--- src/rtl/io_pkg.sv ---
// Shared constants for the board input/output port blocks.
// Status word layout and debounce defaults live here so CPU-side code and RTL agree.
package io_pkg;

  localparam int IO_PORT_W        = 32;
  localparam int DEBOUNCE_DEFAULT = 1_000_000;

  localparam int ST_PENDING = 0;
  localparam int ST_OVERRUN = 1;

  function automatic logic [IO_PORT_W-1:0] pack_status(input logic pending,
                                                       input logic overrun);
    logic [IO_PORT_W-1:0] word;
    word             = '0;
    word[ST_PENDING] = pending;
    word[ST_OVERRUN] = overrun;
    return word;
  endfunction

endpackage

--- src/rtl/io_input_port_if.sv ---
// Pin/CPU-side bundle of the input port; the irq wire exists only when
// IO_INPUT_IRQ_EN is defined.
interface io_input_port_if #(
    parameter int WIDTH = 5
);
    logic [WIDTH-1:0]             raw_in;
    logic                         rd_en;
    logic [io_pkg::IO_PORT_W-1:0] in_port;
    logic [io_pkg::IO_PORT_W-1:0] status;
`ifdef IO_INPUT_IRQ_EN
    logic                         irq;

    modport master (output raw_in, output rd_en, input in_port, input status, input irq);
    modport slave  (input raw_in, input rd_en, output in_port, output status, output irq);
`else
    modport master (output raw_in, output rd_en, input in_port, input status);
    modport slave  (input raw_in, input rd_en, output in_port, output status);
`endif
endinterface

--- src/rtl/sync2.sv ---
// Parameterized-width two-flop synchronizer for asynchronous pin levels,
// with synchronous active-high reset.
module sync2 #(
    parameter int WIDTH = 1
) (
    input  logic             clk,
    input  logic             reset,
    input  logic [WIDTH-1:0] d,
    output logic [WIDTH-1:0] q
);
    logic [WIDTH-1:0] s1;

    // NOTE: non-blocking assignments make s1 and q update together, giving two real flop stages.
    always_ff @(posedge clk) begin
        if (reset) begin
            s1 <= '0;
            q  <= '0;
        end else begin
            s1 <= d;
            q  <= s1;
        end
    end
endmodule

--- src/rtl/io_input_port.sv ---
// Synchronized, debounced switch input port with a sticky new-value status.
// Define IO_INPUT_IRQ_EN to add a registered irq level that mirrors pending.
module io_input_port
    import io_pkg::*;
#(
    parameter int WIDTH           = 5,
    parameter int DEBOUNCE_CYCLES = DEBOUNCE_DEFAULT
) (
    input  logic            clk,
    input  logic            reset,
    io_input_port_if.slave  bus
);
    localparam int CNT_W = (DEBOUNCE_CYCLES > 1) ? $clog2(DEBOUNCE_CYCLES) : 1;
    localparam logic [CNT_W-1:0] CNT_LAST = CNT_W'(DEBOUNCE_CYCLES - 1);

    logic [WIDTH-1:0] s2;
    logic [WIDTH-1:0] stable;
    logic [CNT_W-1:0] cnt;
    logic             chg;
    logic             pending, pending_nxt;
    logic             overrun, overrun_nxt;

    sync2 #(.WIDTH(WIDTH)) u_sync2 (
        .clk   (clk),
        .reset (reset),
        .d     (bus.raw_in),
        .q     (s2)
    );

    // One counter for the whole vector: bit flips mid-count do not restart it.
    assign chg = (s2 != stable) && (cnt == CNT_LAST);

    always_ff @(posedge clk) begin
        if (reset) begin
            stable <= '0;
            cnt    <= '0;
        end else if (s2 == stable) begin
            cnt    <= '0;
        end else if (chg) begin
            stable <= s2;
            cnt    <= '0;
        end else begin
            cnt    <= cnt + CNT_W'(1);
        end
    end

    // NOTE: defaults first keep every path assigned, so no latch is inferred.
    always_comb begin
        pending_nxt = pending;
        overrun_nxt = overrun;
        if (bus.rd_en) begin
            pending_nxt = 1'b0;
            overrun_nxt = 1'b0;
        end
        // A read coinciding with a change consumes the old notice only.
        if (chg) begin
            pending_nxt = 1'b1;
            overrun_nxt = pending && !bus.rd_en;
        end
    end

    always_ff @(posedge clk) begin
        if (reset) begin
            pending <= 1'b0;
            overrun <= 1'b0;
        end else begin
            pending <= pending_nxt;
            overrun <= overrun_nxt;
        end
    end

    assign bus.in_port = {{(IO_PORT_W-WIDTH){1'b0}}, stable};
    assign bus.status  = pack_status(pending, overrun);

`ifdef IO_INPUT_IRQ_EN
    logic irq_r;

    always_ff @(posedge clk) begin
        if (reset) irq_r <= 1'b0;
        else       irq_r <= pending_nxt;
    end

    assign bus.irq = irq_r;
`endif
endmodule

--- src/flat_wrapper.sv ---
// flat-port wrapper written by rule: the top's interface ports become plain ports
module io_input_port_flat import io_pkg::*;
#(
    parameter int WIDTH           = 5,
    parameter int DEBOUNCE_CYCLES = DEBOUNCE_DEFAULT
)
  (clk, reset, bus_raw_in, bus_rd_en, bus_in_port, bus_status);
  io_input_port_if #(.WIDTH(WIDTH)) bus_i ();
  input  logic clk;
  input  logic reset;
  input wire logic [$bits(bus_i.raw_in)-1:0] bus_raw_in;
  input wire logic [$bits(bus_i.rd_en)-1:0] bus_rd_en;
  output wire logic [$bits(bus_i.in_port)-1:0] bus_in_port;
  output wire logic [$bits(bus_i.status)-1:0] bus_status;
  assign bus_i.raw_in = bus_raw_in;
  assign bus_i.rd_en = bus_rd_en;
  assign bus_in_port = bus_i.in_port;
  assign bus_status = bus_i.status;
  io_input_port #(.WIDTH(WIDTH), .DEBOUNCE_CYCLES(DEBOUNCE_CYCLES)) u_core (.clk(clk), .reset(reset), .bus(bus_i));
endmodule
--- config.mk ---
export PLATFORM = ihp-sg13g2
export DESIGN_NAME = io_input_port_flat
export DESIGN_NICKNAME = d
export VERILOG_FILES = /design/src/rtl/io_pkg.sv /design/src/rtl/io_input_port_if.sv /design/src/rtl/sync2.sv /design/src/rtl/io_input_port.sv /design/src/flat_wrapper.sv
export SDC_FILE = /design/constraint.sdc
export NUM_CORES = 1
export LEC_CHECK = 0
export BUFFER_PORTS_ARGS = -buffer_cell sg13g2_buf_4
export CORE_MARGIN = 24
export CORE_UTILIZATION = 41
export DETAILED_ROUTE_END_ITERATION = 10
export GPL_ROUTABILITY_DRIVEN = 0
export HOLD_SLACK_MARGIN = 0.12
export PLACE_DENSITY_LB_ADDON = 0.2
export SLEW_MARGIN = 20
export SYNTH_ARGS = -nofsm -noshare
export SYNTH_HDL_FRONTEND = slang
export SYNTH_HIERARCHICAL = 1
export SYNTH_SLANG_ARGS = --single-unit
--- constraint.sdc ---
create_clock -name clk -period 2.85 [get_ports clk]
set_clock_uncertainty 0.2 [all_clocks]
set_input_delay 0.7125 -clock clk [delete_from_list [all_inputs] [get_ports clk]]
set_output_delay 0.7125 -clock clk [all_outputs]
set_load 0.005 [all_outputs]
==> impl_metrics.yaml, run 1 <==
cts:
  cts_buffers: 9
  ctsLongestPathBuffers: 2
  cts_tree: "built"
  clkTransAtPathRegs_ps: 40
  root_buffer: "buf_4"
  h-tree-depth: 3
  clkSinkCount: 37
  cts.repair.resized: 0
  hold_buffers: 8
  insertion_delay_ps: 230
  postCtsSetupBuffers: 0
hold_path:
  hold_path.class: "flip-flop to flip-flop"
  min-delay-start: "u_core/u_sync2/q[3]$_SDFF_PP0_"
sta:
  rsz0062_at_grt: "false"
  fmax_ghz: 0.502
  slew_viol_final: 0
  finalSetupTns_ps: 0
  finalHoldViolations: 0
  setup_viol: 0
  period_needed_ps: 1990
  drv_fanout: 0
  post-route-period-util_pct: 69.9
  worst_slew_pin_slew_ps: 384
  slew_headroom_pct: 84.7
placement:
  dpl_cell_area_sq_um: 3970
  post-dp-hpwl_um: 4700
  numPortBuffers: 14
  place_inst: 267
final_layout:
  multi_input_area_sq_um: 1210
  final_cells: 287
  post-route-util_pct: 49.8
  nFillCells: 519
  seqCellArea_sq_um: 1810
  area_growth_pct: 16.6
  final_nets: 294
  drive_gt1_share_pct: 15.7
  fin_area_sq_um: 4250
  n_antenna_cell: 0
yosys:
  ys_warn_count: 5
  syn_avg_cell_area_sq_um: 16.4
  syn-instance-count: 222
  seq_area_frac_synth_pct: 49.8
  synth_cell_types: 30
  synthFlopType: "dfrbpq_1"
  synth_top_area_share_pct: 49.8
  synth_seq_cells: 37
  yosys.area.top_type: "dfrbpq_1"
  synth_area_sq_um: 3640
  synth.area.top_cells: "dfrbpq_1 (50%), buf_1 (12%), xor2_1 (6.4%)"
drt:
  metal2Wirelength_um: 3630
  dr.pass1.iters: 4
  drt_wl_total_um: 6030
  vias: 1225
  dr_wl_metal4_um: 24
  highest_layer: "Metal4"
  viasPerCell: 4.27
  wl_metal3_um: 2380
  wl_per_cell_um: 21.0
  drtIter0Drc: 82
  drc_errors: 0
  final_antenna_net_count: 0
worst_setup_path:
  crit_chain: "nand4_1 -> nor3_2 -> nand4_1 -> nand3b_1 -> buf_1 -> nor2_1"
  crit_path_end_kind: "flip-flop"
  max_stage_delay_ps: 350
  cp.buffers_inverters: 1
  critPathTopFamily: "simple AND/OR/NAND/NOR gates"
  crit_arrival_ps: 1900
  cpMaxStageDelayCell: "nand4_1"
  crit_path_max_fanout: 8
  startpoint_type: "flip-flop"
  reg2reg_from: "u_core/cnt[0]$_SDFF_PP0_"
  cp_data_required_time_ps: 2750
  crit_type: "flip-flop to flip-flop"
  critPathLaunch: "u_core/cnt[0]$_SDFF_PP0_"
  worst_path_most_repeated_cell: "nand4_1"
die:
  die_area_sq_um: 20200
  start_util_pct: 42.7
  taps: 0
  ios: 72
  die_w_um: 142
  rows: 24
  die_y_um: 142
  core_area_sq_um: 8530
pwr:
  ir_worst_vdd_v: 0.00144
  power.leakage_nw: 279
  internal_power_mw: 0.849
  pwr_density_cell_nw_per_um2: 236
  p_sw_mw: 0.153
  switching_share_pct: 15.3
  p_comb_share_pct: 5.2
  clock_power_share_pct: 23.6
  power_mw: 1.00
  power_frac_seq_pct: 71.2
grt:
  grt_pass1_vias: 1369
  gr-total-overflow: 0
  grt_max_degree: 9
  antenna_found_initial: 0
  track_usage_pct: 4.25
  grt_pass1_wl_um: 9000
outcome:
  outcome: "completed"
job:
  max_cap_viol_count: 0
[cell usage after synthesis, types with 2 or more instances]
| cell type | instances |
|---|---|
| nor2_1 | 14 |
| tiehi | 2 |
| buf_1 | 60 |
| and4_1 | 2 |
| nand3_1 | 10 |
| and2_1 | 2 |
| a21oi_1 | 6 |
| nor2_2 | 10 |
| nand2_1 | 9 |
| nand4_1 | 6 |
| inv_1 | 7 |
| dfrbpq_1 | 37 |
| buf_16 | 2 |
| nor4_1 | 4 |
| xor2_1 | 16 |
| nor2b_2 | 10 |
| o21ai_1 | 5 |
| nor3_2 | 2 |
| xnor2_1 | 7 |
[layer usage]
layer / vias to the layer above / track usage (%)
Metal4: 0 / 0
Metal1: 720 / -
Metal2: 497 / 11.2
Metal5: - / 0
Metal3: 8 / 6.34
[layout make-up]
cell class	instances	area share, %
flip-flops and latches	37	42.7
multi-input cells	111	28.4
tie cells	94	16.1
repair buffers	26	8.54
clock buffers	9	3.07
inverters	7	0.897
clock inverters	3	0.384
[layout by cell type (no fill, tap or decap), drive strengths merged, types with 2 or more instances in the layout]
cell type and n:
a21oi 6, nor4 4, nand4 6, and4 2, xnor2 7, and2 2
tiehi 37, nand3 10, dfrbpq 37, inv 10, tielo 57, nor2 24
nor2b 11, o21ai 5, nor3 3, xor2 16, dlygate4sd3 8, buf 27
nand2 9
[cell families (layout without fill, tap and decap cells)]
kind of cell,count (synthesis),after routing,share of synthesized area [%]
multiplexers,1,1,0.498
flip-flops,37,37,49.8
XOR/XNOR,23,23,9.16
AND/OR/NAND/NOR,75,75,20.4
other,3,94,0.598
buffers and inverters,71,45,16.5
AO/OA/AOI/OAI,12,12,3.04
[sequential cells by signal, summed over array words and instances (netlist names)]
| name | cells |
|---|---|
| u_core/cnt | 20 |
| u_core/stable | 5 |
| u_core/u_sync2/q | 5 |
| u_core/u_sync2/s1 | 5 |
| u_core/overrun | 1 |
| u_core/pending | 1 |
[power groups by stage]
stage	clock (mW)	combinational, mW	sequential, mW
3_3_place_gp	0	0.0412	0.721
3_5_place_dp	0	0.0414	0.721
4_1_cts	0.248	0.0476	0.712
6_report	0.236	0.0525	0.713
5_1_grt	0.272	0.0608	0.712
2_1_floorplan	0	0.0550	0.721
[worst paths after layout]
check                                  end  slack, ps  cells after the start
max              u_core/cnt[12]$_SDFF_PP0_        860                      6
min          u_core/stable[3]$_SDFFE_PP0P_        120                      2
max reg2reg      u_core/cnt[12]$_SDFF_PP0_        860                      6
min reg2reg  u_core/stable[3]$_SDFFE_PP0P_        120                      2
[per-stage QoR]
step / setup WS (ps) / hold slack (ps)
3_3_place_gp: 974 / 60.4
2_1_floorplan: 1410 / 56.3
3_5_place_dp: 864 / 61.1
5_1_grt: 656 / 136
6_report: 858 / 119
4_1_cts: 848 / 120
[worst register-to-register path, stage delays in order (launching register included)]
cell,delay [ps]
dfrbpq_1,230
nand4_1,350
nor3_2,220
nand4_1,330
nand3b_1,210
buf_1,240
nor2_1,90
(Power assumes the default switching activity.)
==> run 2, diff against run 1 <==
==> constraint.sdc (replaced) <==
create_clock -name clk -period 1.7 [get_ports clk]
set_clock_uncertainty 0.2 [all_clocks]
set_input_delay 0.425 -clock clk [delete_from_list [all_inputs] [get_ports clk]]
set_output_delay 0.425 -clock clk [all_outputs]
set_load 0.005 [all_outputs]
==> run 2 against run 1 <==
  * Global-route usage hardly changed
  * Power up 68%
  * Critical path depth stayed put
  * Sequential share of layout area fell by 0.45 points
  * Sequential power is 68% higher
  * Critical path type unchanged
  * Clock-buffer cell count unchanged
  * Sequential cell count did not move
==> impl_metrics.yaml, run 2 (synthesis gave the netlist of run 1 again) <==
worst_setup_path:
  startpoint_type: "flip-flop"
  reg2reg_from: "u_core/cnt[16]$_SDFF_PP0_"
  max_stage_delay_ps: 240
  crit_path_end_kind: "flip-flop"
  crit_path_max_fanout: 7
  cpMaxStageDelayCell: "nor4_1"
  crit_type: "flip-flop to flip-flop"
  crit_arrival_ps: 1420
  cp_data_required_time_ps: 1610
  critPathLaunch: "u_core/cnt[16]$_SDFF_PP0_"
  crit_chain: "nand3_1 -> nor4_1 -> nand4_1 -> nand3b_1 -> buf_2 -> nor2_1"
pwr:
  pwr_density_cell_nw_per_um2: 392
  power_mw: 1.68
  ir_worst_vdd_v: 0.00291
  power.leakage_nw: 280
grt:
  antenna_found_initial: 0
  grt_pass1_vias: 1353
  gr-total-overflow: 0
  grt_pass1_wl_um: 9040
  track_usage_pct: 4.20
  grt_max_degree: 9
hold_path:
  hold_path.class: "flip-flop to flip-flop"
  min-delay-start: "u_core/cnt[0]$_SDFF_PP0_"
final_layout:
  n_antenna_cell: 0
  final_nets: 299
  layout_common_cells: "tielo (57), dfrbpq_1 (37), tiehi (37)"
  area_growth_pct: 17.9
  fin_area_sq_um: 4290
  drive_gt1_share_pct: 16.1
  largest_reg_flops: 20
  nFillCells: 507
  final_common_cell: "tielo"
  final_cells: 292
  top_register: "u_core/cnt"
drt:
  final_antenna_net_count: 0
  drt_wl_total_um: 5970
  drc_errors: 0
  dr.pass1.iters: 4
  wl_per_cell_um: 20.4
  vias: 1226
  viasPerCell: 4.20
  drtIter0Drc: 60
sta:
  slew_viol_final: 0
  post-route-period-util_pct: 89.3
  setup_viol: 0
  period_needed_ps: 1520
  finalHoldViolations: 0
  drv_fanout: 0
  hold_slack_ps: 121
  fmax_ghz: 0.658
  rsz0062_at_grt: "false"
  worst_slew_pin_slew_ps: 311
  finalSetupTns_ps: 0
  slew_headroom_pct: 87.6
cts:
  ctsLongestPathBuffers: 2
  cts.repair.resized: 0
  insertion_delay_ps: 220
  clkSinkCount: 37
  clkTransAtPathRegs_ps: 40
  h-tree-depth: 3
  cts_tree: "built"
  root_buffer: "buf_4"
  cts_buffers: 9
die:
  die_w_um: 142
  taps: 0
  core_area_sq_um: 8530
  die_area_sq_um: 20200
  start_util_pct: 42.7
  die_y_um: 142
  rows: 24
  ios: 72
placement:
  place_inst: 272
  post-dp-hpwl_um: 4720
  numPortBuffers: 14
  dpl_cell_area_sq_um: 4020
outcome:
  outcome: "completed"
job:
  max_cap_viol_count: 0
-- run 2: changes by cell type in the layout (fill, tap and decap cells not counted), sizes merged --
cell / before / now
buf: 27 / 32
-- run 2: cell type report --
type	count	area, sq um	area share [%]
Sequential cell	37	1810	42.2
Clock buffer	9	131	3.04
Multi-Input combinational cell	111	1210	28.1
Timing Repair Buffer	31	408	9.51
Inverter	7	38.1	0.887
Tie cell	94	682	15.9
Clock inverter	3	16.3	0.380
-- run 2: worst max-delay path, delay by kind of cell (launching register included) --
family,cells,cell delay (ps)
AND/OR/NAND/NOR,5,800
flip-flops,1,230
buffers and inverters,1,180
-- run 2: timing repair --
action / 4_1_cts / 5_1_grt
hold buffers: 8 / 0
endpoints found under the hold margin: 8 / 0
setup buffers: 0 / 0
-- run 2: power by group --
group | internal, mW | switching, mW
combinational | 0.0352 | 0.0549
clock | 0.199 | 0.197
sequential | 1.19 | 0.00501
-- run 2: metal layers --
layer | wire (um) | track usage (%)
Metal4 | 15 | 0
Metal3 | 2390 | 6.36
Metal2 | 3570 | 11.0
Metal5 | 0 | 0
-- run 2: final timing paths --
check,to,cells past startpoint,slack [ps]
setup reg to reg,u_core/cnt[8]$_SDFF_PP0_,6,180
setup / recovery,u_core/cnt[8]$_SDFF_PP0_,6,180
hold / removal,u_core/cnt[0]$_SDFF_PP0_,1,120
hold reg to reg,u_core/cnt[0]$_SDFF_PP0_,1,120
-- run 2: metrics by stage --
step,utilization (%),worst slack (ps)
after floorplan,-,263
after global placement,47.1,242
after detailed placement,47.1,210
after CTS,50.3,181
after global routing,50.3,63.4
final,50.3,181
